--- config.mk ---
export PLATFORM = ihp-sg13g2
export DESIGN_NAME = logic_unit_pipe
export DESIGN_NICKNAME = d
export VERILOG_FILES = /design/src/rtl/logic_unit_pipe.sv
export SDC_FILE = /design/constraint.sdc
export NUM_CORES = 1
export LEC_CHECK = 0
export ABC_AREA = 0
export CORE_MARGIN = 35
export CORE_UTILIZATION = 50
export DETAILED_ROUTE_END_ITERATION = 10
export DONT_BUFFER_PORTS = 1
export GPL_ROUTABILITY_DRIVEN = 0
export HOLD_SLACK_MARGIN = 0.15
export PLACE_DENSITY = 0.67
export SYNTH_ARGS = -nofsm -noshare
export SYNTH_HDL_FRONTEND = slang
export SYNTH_SLANG_ARGS = --single-unit
--- constraint.sdc ---
create_clock -name clock -period 3.6 [get_ports clock]
set_clock_uncertainty 0.15 [all_clocks]
set_input_delay 0.72 -clock clock [delete_from_list [all_inputs] [get_ports clock]]
set_output_delay 0.72 -clock clock [all_outputs]
set_load 0.02 [all_outputs]
--- src/rtl/logic_unit_pipe.sv ---
// Pipelined bitwise logic unit with valid/ready backpressure and an accumulate mode
// that chains results through an internal register updated at accept time.
module logic_unit_pipe #(
  parameter int WIDTH  = 16,
  parameter int STAGES = 2
) (
  input  logic             clock,
  input  logic             rest,
  input  logic             in_valid,
  output logic             in_ready,
  input  logic [WIDTH-1:0] A,
  input  logic [WIDTH-1:0] B,
  input  logic [3:0]       ALU_FUN,
  input  logic             acc_clr,
  output logic [WIDTH-1:0] logic_out,
  output logic             logic_flag,
  output logic             logic_zero,
  input  logic             out_ready
);

  logic [STAGES-1:0][WIDTH-1:0] r_data;
  logic [STAGES-1:0]            r_zero;
  logic [STAGES-1:0]            r_vld;
  logic [WIDTH-1:0]             r_acc;
  logic [STAGES:0]              w_rdy;
  logic [WIDTH-1:0]             w_y;
  logic [WIDTH-1:0]             w_res;
  logic                         w_acc_en;

  assign w_y = ALU_FUN[3] ? r_acc : B;

  always_comb begin
    w_res = '0;
    case (ALU_FUN[2:0])
      3'b000:  w_res = A & w_y;
      3'b001:  w_res = A | w_y;
      3'b010:  w_res = ~(A & w_y);
      3'b011:  w_res = ~(A | w_y);
      3'b100:  w_res = A ^ w_y;
      3'b101:  w_res = ~(A ^ w_y);
      3'b110:  w_res = A & ~w_y;
      default: w_res = ~A;
    endcase
  end

  // Ready ripples back from the output so full pipes still advance when the head drains.
  always_comb begin
    w_rdy = '0;
    w_rdy[STAGES] = out_ready;
    for (int k = STAGES-1; k >= 0; k--)
      w_rdy[k] = !r_vld[k] || w_rdy[k+1];
  end

  assign in_ready = w_rdy[0];
  assign w_acc_en = in_valid && w_rdy[0] && ALU_FUN[3];

  always_ff @(posedge clock or negedge rest) begin
    if (!rest) begin
      r_data <= '0;
      r_zero <= '0;
      r_vld  <= '0;
    end else begin
      if (w_rdy[0]) begin
        r_vld[0] <= in_valid;
        if (in_valid) begin
          r_data[0] <= w_res;
          r_zero[0] <= (w_res == '0);
        end
      end
      for (int k = 1; k < STAGES; k++) begin
        if (w_rdy[k]) begin
          r_vld[k] <= r_vld[k-1];
          if (r_vld[k-1]) begin
            r_data[k] <= r_data[k-1];
            r_zero[k] <= r_zero[k-1];
          end
        end
      end
    end
  end

  // Clear wins over an accumulate update; the op in that cycle already used the old value.
  always_ff @(posedge clock or negedge rest) begin
    if (!rest)         r_acc <= '0;
    else if (acc_clr)  r_acc <= '0;
    else if (w_acc_en) r_acc <= w_res;
  end

  assign logic_out  = r_data[STAGES-1];
  assign logic_flag = r_vld[STAGES-1];
  assign logic_zero = r_zero[STAGES-1] && r_vld[STAGES-1];

endmodule

[Yosys cells after proc, flatten, opt, wreduce, memory -nomap -nowiden]
Index checks and enable logic that the tools add are counted.
Cells by class
  reductions and logical operators: 12
  muxes and demuxes: 4
  equality and inequality tests: 6
  bitwise operators: 9
Operator list (number)
  $pmux 16 s7: 1
  $not 16->16: 5
  $mux 16: 3
  $and 16x16->16: 2
  $logic_not 16->1: 1
  $or 16x16->16: 1
  $xor 16x16->16: 1
  $eq 3x3->1 const B: 3
  $eq 3x2->1 const B: 2
  $reduce_and 2->1: 2
  $eq 3x1->1 const B: 1
  $logic_and 1x1->1: 3
  $logic_not 3->1: 1
  $logic_not 1->1: 2
  $logic_or 1x1->1: 2
  $reduce_bool 2->1: 1
Word-level totals
  logic and storage cells: 38
  flip-flop bits (word level): 52
  output and inout bits: 19
  bits of input ports: 41

[Longest topological paths before layout]
Gate-level depths: netlist (run 1).
  word-level depth: 7
  gate-level depth with buffers: 10
  mapped depth without buffers: 7

[Least setup slack after synthesis (run 1)]
OpenSTA, ideal clock, no wires.
  path kind: input to register
  from: in ALU_FUN[3]
  to: reg r_zero[0]
  stages: 9
  data required time: 3321 ps
  library setup time: 129 ps
  path buffers: 2
  data arrival time: 1687 ps
  slack: 1634 ps
  cell sequence: buf_8 > buf_8 > mux2_1 > and3_1 > a221oi_1 > and4_1 > nor4_2 > nand4_1 > o21ai_1
On the way
  word-level cells in the longest chain between the ends: 5
  elaborated cells on any way between the ends: 11
  those cells by class: 2 x mux; 8 x bitwise; 1 x reduce/logical
Ends and longest elaborated chain
  start, declared: line 13  | input logic [3:0] ALU_FUN,
  $mux 16 (*): line 30  | assign w_y = ALU_FUN[3] ? r_acc : B;
  $not 16->16, or another cell as far along: line 41  | 3'b110: w_res = A & ~w_y;
  $and 16x16->16, or another cell as far along: line 41
  $pmux 16 s7 (*): line 34  | case (ALU_FUN[2:0])
  $logic_not 16->1 (*): line 67  | r_zero[0] <= (w_res == '0);
  end signal, assigned: line 67
  end signal, assigned by index: line 75  | r_zero[k] <= r_zero[k-1];
  end, declared: line 22  | logic [STAGES-1:0] r_zero;
Every way passes the cells marked *; elsewhere a longest branch is shown, timed or not.
A chain may end at the register's enable or synchronous reset.

[Worst setup path after layout (run 1)]
  from: in ALU_FUN[2]
  to: reg r_zero[0]
On the way
  word-level cells in the longest chain between the ends: 3
  elaborated cells on any way between the ends: 9
  those cells by class: 6 x eq/ne; 1 x mux; 2 x reduce/logical
Ends and longest elaborated chain (line)
  $eq 3x3->1, or another cell as far along: 34
  $pmux 16 s7 (*): 34
  $logic_not 16->1 (*): 67
Marks and branches as above.

==> results.md, run 1 <==
* Run status: finished clean
* CTS tree: built
* CP peak stage delay at ~190 ps
* Tot GR Track Use at 0.05184
* WL/cell at 32.73 um
* I/O Pins at 60
* Number of max-cap violations at 0
* Layout area overhead at -1.242%
* Worst EP arrival at between 2000 and 2500 ps
* Leakage at approximately 400 nW
* Clk Latency, worst-skew pair at roughly 230 ps
* Synth area leaders: dfrbpq_1 (39%), mux2_1 (15%), o21ai_1 (5.5%), buf_1 (4.7%), nand2_1 (3.6%)
* Cells after DPL at 384
* Htree depth at 3
* Core area at about 13000 um^2
* Hold EP: r_data[8]$_DFFE_PN0P_
* Slew @ Worst Pin at about 550 ps
* Vias in the first global route at just under 3000
* Total power divided by cell area at 220.3 nW/um^2
* DRC Markers at 0
* Fmax at between 400 and 500 MHz
* Post-Layout Cell Count at 409
* Max-fanout violation count at 0
* Initial antenna violation count at 0
* Vias per inst at between 7 and 8
* Antenna cells at 0
* Fin. Hold Viols at 0
* First-pass GRT wire length at 20220 um
* R2r worst-path depth at 5
* CP max FO at 18
* Final setup viols at 0
* # nets final at between 400 and 500
* Placed wire-length estimate at 10330 um
* Share of cells above drive strength 1 at 0.05134
* Crit path cell chain: nor2b_1, buf_1, buf_1, mux2_1, a22oi_1, and4_2, nor4_2, nand4_1, o21ai_1
* Crit Reg-Reg Startpoint: r_vld[1]$_DFFE_PN0P_
* Final Max Slew Viols at 0
* Tightest Hold Check Type: flip-flop to flip-flop
* Drt total wl at 13390 um
* Clk root buf: buf_4
* Worst R2R Setup Slack at about 2000 ps
* Pre-Repair DR Iteration Count at 4
* Top cell by count, worst path: buf_1
* Reg clk slew, reported paths at 50 ps
* Post-synth cell types at 32
* Req. time, crit path at about 3600 ps
* Period utilization at 0.5698
* Worst r2r dst: r_data[11]$_DFFE_PN0P_
* Final ANT Viol Nets at 0
* Min Tclk post-route at 2051 ps
* Syn. warnings at 1
* Yosys top cell area share at 0.3876
* Cell type with the largest total area after synthesis: dfrbpq_1
* Die W at 184.7 um
* Startpoint types: primary input
* Number of DRC markers in iteration 0 at 155
* GRT overflow at 0
* RSZ-0062 raised after global routing: no
* # rows at 29
* Initial Util at 0.5249
* Synth Instances at 422
* Clock buffer depth at 2
* Commonest cells after routing, fill and taps aside: mux2_1 (53), dfrbpq_1 (52), o21ai_1 (40)
* Synthesized area at 6574 um^2
* Commonest non-fill, non-tap cell in the layout: mux2_1
* Slowest-stage cell, CP: buf_1
* Post-synthesis net count at between 400 and 500
* Largest net degree at the start of global routing at 53
* Min-Delay Path Depth at 2
* I/O Buffers at 0
* Die Ht at 184.7 um
* DR vias at 2926
* Slew margin rel. at 0.7790
* CTS buffer count at 9
* Max VDD drop at roughly 0.0038 V
* CTS Sinks at 52
* Tap Count at 0
* Cts repair resizes at 0
* Hold Path Origin: r_data[8]$_DFFE_PN0P_
* Setup bufs post-CTS at 0
* Crit end category: flip-flop
* Die area at 34100 um^2
* Syn avg cell area at 15.58 um^2
* Register area share after synthesis at 0.3876
* Hold_ws at 141.7 ps
* Post-synthesis register bit count at 52
* Setup Total Neg Slack at 0 ps
* Critical path class: primary input to flip-flop
* Filler cell count at 735
## final cells by class
cell class,instances,area [um^2],area share
inverters,20,108.9,0.01677
clock inverters,4,21.77,0.003354
flip-flops and latches,52,2547,0.3924
repair buffers,30,326.6,0.05031
clock buffers,9,130.6,0.02012
multi-input cells,294,3357,0.5170
## layer usage
layer   global-route usage  vias to the layer above  wire length [um]
Metal1                   -                     1508                 -
Metal2              0.1268                     1369              6954
Metal3             0.08484                       49              6243
Metal4                   0                        0               189
Metal5                   0                        -                 0
## logic make-up after synthesis
logic type	synth area share
AO/OA/AOI/OAI	0.1462
multiplexers	0.1524
buffers and inverters	0.1019
flip-flops	0.3876
AND/OR/NAND/NOR	0.2120
## power breakdown
part           switching (W)  total [W]  internal [W]
Combinational      0.0000966   0.000219      0.000122
Clock               0.000121   0.000216     0.0000955
Sequential         0.0000778   0.000995      0.000917
## registers in the layout, indices dropped and copies added (netlist names)
register	flops
logic_out	16
r_vld	2
r_zero	2
r_data	16
r_acc	16
## what timing repair did
item,in CTS,in global routing
hold buffers,12,0
endpoints found under the hold margin,12,0
endpoints found under the setup margin,0,0
## worst max-delay path: cells and delay by family
kind	cells	cell delay, ps
mux	1	140
buf+inv	2	370
compound gates	2	170
simple gates	4	620
## per-stage QoR
stage	util	instance area, um^2	setup slack [ps]	total power (W)
after floorplan	-	6574	1634	0.001197
after global placement	0.4906	6144	1386	0.001208
after detailed placement	0.4906	6144	1310	0.001214
after CTS	0.5184	6492	1554	0.001443
after global routing	0.5184	6492	1457	0.001492
final	0.5184	6492	1549	0.001430
## synth_stat cells, drive strengths merged
| library cell | number |
|---|---|
| a21o | 3 |
| a21oi | 21 |
| a221oi | 9 |
| a22oi | 22 |
| and2 | 9 |
| and3 | 12 |
| and4 | 9 |
| buf | 56 |
| dfrbpq | 52 |
| inv | 20 |
| mux2 | 55 |
| nand2 | 34 |
| nand2b | 6 |
| nand3 | 9 |
| nand3b | 2 |
| nand4 | 10 |
| nor2 | 19 |
| nor2b | 3 |
| nor3 | 19 |
| nor4 | 3 |
| o21ai | 40 |
| or2 | 6 |
| or4 | 3 |
## how the worst max path moves through the flow
stage	slack [ps]	cells after the start	endpoint	start
final	1550	9	r_zero[0]$_DFFE_PN0P_	ALU_FUN[2]
after global routing	1460	9	r_zero[0]$_DFFE_PN0P_	ALU_FUN[2]
after global placement	1390	9	r_zero[0]$_DFFE_PN0P_	ALU_FUN[2]
after floorplan	1630	9	r_zero[0]$_DFFE_PN0P_	ALU_FUN[3]
after CTS	1550	9	r_zero[0]$_DFFE_PN0P_	ALU_FUN[2]
after detailed placement	1310	9	r_zero[0]$_DFFE_PN0P_	ALU_FUN[2]
(Power assumes the default switching activity.)
==> run 2: changes to the inputs <==
ABC_AREA = 1   (was 0)
PLACE_DENSITY = 0.66   (was 0.67)
clock period = 2.1 ns   (was 3.6 ns; I/O delays follow)
==> run 2 against run 1 <==
Routed wire length grew 13%. Utilization shrank 0.13 points. Combinational power grew 68%. Final cell count grew 46%. Sequential share of layout area shrank 2.9 points. Worst setup slack lost 990 ps. Largest power group unchanged. Highest routed layer unchanged.
==> results.md, run 2 <==
* Top cell by count, worst path: nand2_1
* Clk Latency, worst-skew pair at about 230 ps
* Setup bufs post-CTS at 0
* GRT overflow at 0
* Min Tclk post-route at around 1500 ps
* Placed wire-length estimate at 12410 um
* Commonest non-fill, non-tap cell in the layout: nand2_1
* Simple-gate share of the synthesized area at 0.4022
* Setup Total Neg Slack at 0 ps
* Fmax at 648.0 MHz
* Die area at 35980 um^2
* R2r worst-path depth at 8
* Synth area leaders: dfrbpq_1 (36%), nand2_1 (20%), o21ai_1 (7.0%), nor2_1 (6.2%), nand3_1 (5.3%)
* Worst EP arrival at 1510 ps
* Die Ht at 189.7 um
* Synthesized area at 7163 um^2
* CTS buffer count at 9
* Reg power frac at 0.690
* Total power divided by cell area at 338.8 nW/um^2
* Vias in the first global route at 3334
* RSZ-0062 raised after global routing: no
* Tot GR Track Use at 0.05491
* Period utilization at 0.7349
* Number of max-cap violations at 0
* Clock buffer depth at 2
* # nets final at between 600 and 700
* Tap Count at 0
* CP max FO at 29
* Top cell family by delay on the critical path: simple AND/OR/NAND/NOR gates
* First-pass GRT wire length at 22820 um
* CTS tree: built
* Post-synthesis net count at 639
* Slowest-stage cell, CP: buf_1
* Antenna cells at 0
* Xor/xnor share of the synthesized area at 0
* Number of DRC markers in iteration 0 at 191
* Hold-fix buffers, CTS at 1
* Post-layout util at 0.5171
* Critical path class: primary input to flip-flop
* Final Max Slew Viols at 0
* Startpoint types: primary input
* Run status: finished clean
* Pre-Repair DR Iteration Count at 4
* Reg clk slew, reported paths at 50 ps
* Tot Pwr at ~0.0024 W
* WL/cell at 25.29 um
* Crit end category: flip-flop
* Cts repair resizes at 0
* Final setup viols at 0
* Register area share after synthesis at 0.3556
* Synth Instances at 598
* Yosys top cell area share at 0.3556
* Share of cells above drive strength 1 at 0.1122
* # rows at 30
* Req. time, crit path at 2070 ps
* Slew @ Worst Pin at 404.9 ps
* Drt total wl at 15100 um
* Vias per inst at 5.951
* Switching part of the total at 0.2275
* Commonest cells after routing, fill and taps aside: nand2_1 (195), inv_1 (65), nor2_1 (61)
* Gate power share at 0.155
* DRC Markers at 0
* I/O Pins at 60
* Int Pwr at 0.001834 W
* Max VDD drop at 0.005067 V
* Tightest Hold Check Type: primary input to async pin
* CTS Sinks at 52
* Max-fanout violation count at 0
* DR vias at 3553
* Mux contribution to synthesized area at 0.02026
* Cell type with the largest total area after synthesis: dfrbpq_1
* Fin. Hold Viols at 0
* Initial Util at 0.5285
* Post-synth top flop: dfrbpq_1
* Compound-cell area share of the yosys netlist at 0.09700
* Core area at 13550 um^2
* Post-synthesis register bit count at 52
* Final ANT Viol Nets at 0
* Top-count cell post-synth: nand2_1
* Crit path cell chain: inv_8, buf_1, nand2_1, nand2_1, nand2_1, nand3_1, nand2_1, nor2b_1, nand2_2, nor2_1, nand2_1, nor2_1, nand3_1, nand2_1
* Layout area overhead at -2.153%
* Largest net degree at the start of global routing at 53
* Syn avg cell area at 11.98 um^2
* I/O Buffers at 0
* Initial antenna violation count at 0
* Crit. path cell count at 14
* Most frequent cells after synthesis: nand2_1 (195), inv_1 (61), nor2_1 (61), o21ai_1 (55), dfrbpq_1 (52)
* WP buf/inv at 2
* Syn. warnings at 1
* Die W at 189.7 um
* CP peak stage delay at around 130 ps
* Largest family of logic cells by synthesized area: simple AND/OR/NAND/NOR gates
* Sw power at 0.0005401 W
* Post-synth cell types at 25
* Htree depth at 3
* Clk root buf: buf_4
* Slew margin rel. at 0.8385
* Power share of the clock group at 0.155
* Leakage at 431.4 nW
run 2: kinds of logic after synthesis:
group                  Yosys count
AOI/OAI and AO/OA               76
buffers and inverters          106
DFF                             52
muxes                            8
and+or+nand+nor                356
run 2: cell type report:
type,instances,area (um^2)
clock inverters,4,21.77
repair buffers,22,172.4
fillers,839,6545
multi-input cells,440,3721
inverters,70,415.5
flip-flops and latches,52,2547
clock buffers,9,130.6
run 2: path summary, 6_finish.rpt:
check / start / to / slack [ps]
min in group clock: r_vld[0]$_DFFE_PN0P_ / r_vld[1]$_DFFE_PN0P_ / 150
worst max-delay path: ALU_FUN[3] / r_zero[0]$_DFFE_PN0P_ / 560
worst min register to register: r_vld[0]$_DFFE_PN0P_ / r_vld[1]$_DFFE_PN0P_ / 150
worst min-delay path: rest / logic_out[2]$_DFFE_PN0P_ / 140
max in group asynchronous: rest / r_data[0]$_DFFE_PN0P_ / 1610
worst max register to register: r_vld[1]$_DFFE_PN0P_ / r_data[6]$_DFFE_PN0P_ / 620
run 2: power by group through the flow:
stage | registers (W) | clock network, W | logic (W)
2_1_floorplan | 0.00158 | 0 | 0.000397
3_3_place_gp | 0.00166 | 0 | 0.000358
3_5_place_dp | 0.00166 | 0 | 0.000369
4_1_cts | 0.00165 | 0.000374 | 0.000370
5_1_grt | 0.00166 | 0.000405 | 0.000418
6_report | 0.00164 | 0.000368 | 0.000369
run 2: metrics by stage:
step	hold slack [ps]	instances	area [um^2]	worst slack (ps)
final	141.4	597	7009	556.7
after global routing	152.5	597	7009	399.8
after CTS	150.7	597	7009	550.8
after detailed placement	134.6	583	6840	313.3
after global placement	129.8	583	6840	337.5
after floorplan	115.8	598	7163	578.8
run 2: layer usage:
metal	wire [um]	vias up	GRT usage	share of wire
Metal1	-	1886	-	-
Metal2	8373	1556	0.1415	0.55
Metal3	6214	111	0.08401	0.41
Metal4	510	0	0	0.034
Metal5	0	-	0	0
==> run 3: changes to the inputs <==
PLACE_DENSITY = 0.69   (was 0.66)
clock period = 1.3 ns   (was 2.1 ns; I/O delays follow)
==> run 3 against run 2 <==
The run now ends with hold timing, setup timing unresolved. Count of clock-buffer cells in the layout unchanged. Combinational power up 100%. Cell area up 14%. Worst setup slack worse by 560 ps. Via count up 8.1%. Sequential cell count unchanged. Sequential power up 62%. Hold slack worse by 160 ps. First-iteration DRC count up 14%. Clock power up 62%. Global-route usage up 0.32 points. Die area unchanged. Highest routed layer is now Metal5.
==> results.md, run 3 (synthesis gave the netlist of run 2 again) <==
* Die Ht at 189.7 um
* DR WL Metal4 at 635 um
* Htree depth at 3
* I/O Buffers at 0
* Vias in the first global route at ~3700
* Clk Latency, worst-skew pair at 230 ps
* Global route hottest layer: Metal2
* Die W at about 190 um
* Pre-Repair DR Iteration Count at 4
* Fin. Hold Viols at 23
* Min Tclk post-route at 1307 ps
* CTS buffer count at 9
* Placement Setup Slack at -221.6 ps
* Failing checks: hold timing, setup timing
* Clk root buf: buf_4
* Vias per inst at 5.700
* Top cell family by delay on the critical path: simple AND/OR/NAND/NOR gates
* Worst EP arrival at 1270 ps
* Slowest-stage cell, CP: dfrbpq_2
* Post-layout util at 0.5882
* Commonest non-fill, non-tap cell in the layout: nand2_1
* Max-fanout violation count at 0
* CP max FO at 2
* Final Max Slew Viols at 0
* Hold-fix buffers, CTS at 4
* DRC Markers at 0
* # nets final at 713
* RSZ-0062 raised after global routing: yes
* Number of DRC markers in iteration 0 at 218
* Slew margin rel. at 0.9119
* Metal4 Usage GRT at 0
* Max VDD drop at 0.01716 V
* Req. time, crit path at 1270 ps
* Reg area at about 2600 um^2
* GRT overflow at 0
* Core area at 13550 um^2
* CP peak stage delay at 200 ps
* Setup Total Neg Slack at -7.270 ps
* Startpoint types: flip-flop
* Tot Pwr at 0.003999 W
* Multi-input gate area at 3859 um^2
* DRT Metal2 WL at 8740 um
* Crit end category: flip-flop
* Slew @ Worst Pin at 220.9 ps
* Routing usage on Metal2 at 0.1491
* Final ANT Viol Nets at 0
* Antenna cells at 0
* # rows at 30
* Metal3 wire length at 6579 um
* Filler cell count at 789
* Layout area overhead at 11.30%
* Tap Count at 0
* Placed wire-length estimate at 12960 um
* Drt total wl at 15980 um
* Run status: finished, violations left
* Critical path class: flip-flop to flip-flop
* Die area at around 36000 um^2
* Number of max-cap violations at 0
* Final setup viols at 1
* Leakage at 388.7 nW
* Reg clk slew, reported paths at 50 ps
* Post-layout worst setup margin at -7.270 ps
* Initial antenna violation count at 0
* DR vias at 3842
* WP buf/inv at 0
* First-pass GRT wire length at 24680 um
* Crit path cell chain: nand2_2, o21ai_1, nand2_2, nand2_2, nand2_2, nor2_2, nand2_2, nor2b_2, nand3_1, nor2_2, nand3_1, nand2_1
* Initial Util at 0.5285
* Tot GR Track Use at 0.05816
* Hold_ws at -18.26 ps
* I/O Pins at 60
* Fmax at 765.0 MHz
* CTS Sinks at 52
* CTS tree: built
* Commonest cells after routing, fill and taps aside: nand2_1 (171), buf_1 (66), inv_1 (61)
* Metal3 Resource Use GR at 0.08954
* Total power divided by cell area at between 500 and 600 nW/um^2
* WL/cell at 23.70 um
* Share of cells above drive strength 1 at 0.2062
* Clock buffer depth at 2
* Largest net degree at the start of global routing at 53
* Period utilization at 1.006
* Tightest Hold Check Type: primary input to async pin
* Top cell by count, worst path: nand2_2
==> run 3: metal layers <==
metal | share of wire | vias to the layer above
Metal2 | 0.55 | 1685
Metal4 | 0.040 | 2
Metal3 | 0.41 | 113
Metal5 | 0.0014 | -
Metal1 | - | 2042
==> run 3: final cells by class <==
| class | instances | area share |
|---|---|---|
| inverter | 70 | 0.05303 |
| clock buffer | 9 | 0.01639 |
| multi-input combinational | 440 | 0.4841 |
| timing repair buffer | 99 | 0.1234 |
| sequential | 52 | 0.3204 |
| clock inverter | 4 | 0.002731 |
==> run 3: per-stage QoR <==
step                      hold WS [ps]  std cells  area [um^2]
after floorplan                  115.8        598         7167
after global placement           131.5        648         7530
after detailed placement         142.9        648         7530
after CTS                       0.9966        668         7807
after global routing            -22.91        674         7972
final                           -18.26        674         7972
==> run 3: power by group <==
group / internal, W / total [W] / switching (W)
clock network: 0.000264 / 0.000595 / 0.000331
logic: 0.000337 / 0.000756 / 0.000419
registers: 0.00247 / 0.00265 / 0.000175
==> run 3: what timing repair did <==
item,CTS,global route
hold endpoints to repair,55,52
gates resized for setup,10,39
setup endpoints to repair,1,27
pin swaps,8,13
setup buffers,3,8
==> run 3: final timing paths <==
| kind | from | to | slack, ps | cells past startpoint |
|---|---|---|---|---|
| min | rest | logic_out[4]$_DFFE_PN0P_ | -20 | 0 |
| max | r_acc[1]$_DFFE_PN0P_ | r_zero[0]$_DFFE_PN0P_ | -7 | 12 |
| max reg2reg | r_acc[1]$_DFFE_PN0P_ | r_zero[0]$_DFFE_PN0P_ | -7 | 12 |
| max in group asynchronous | rest | r_acc[6]$_DFFE_PN0P_ | 970 | 0 |
| min in group clock | r_data[7]$_DFFE_PN0P_ | r_data[7]$_DFFE_PN0P_ | 160 | 2 |
| min reg2reg | r_data[7]$_DFFE_PN0P_ | r_data[7]$_DFFE_PN0P_ | 160 | 2 |
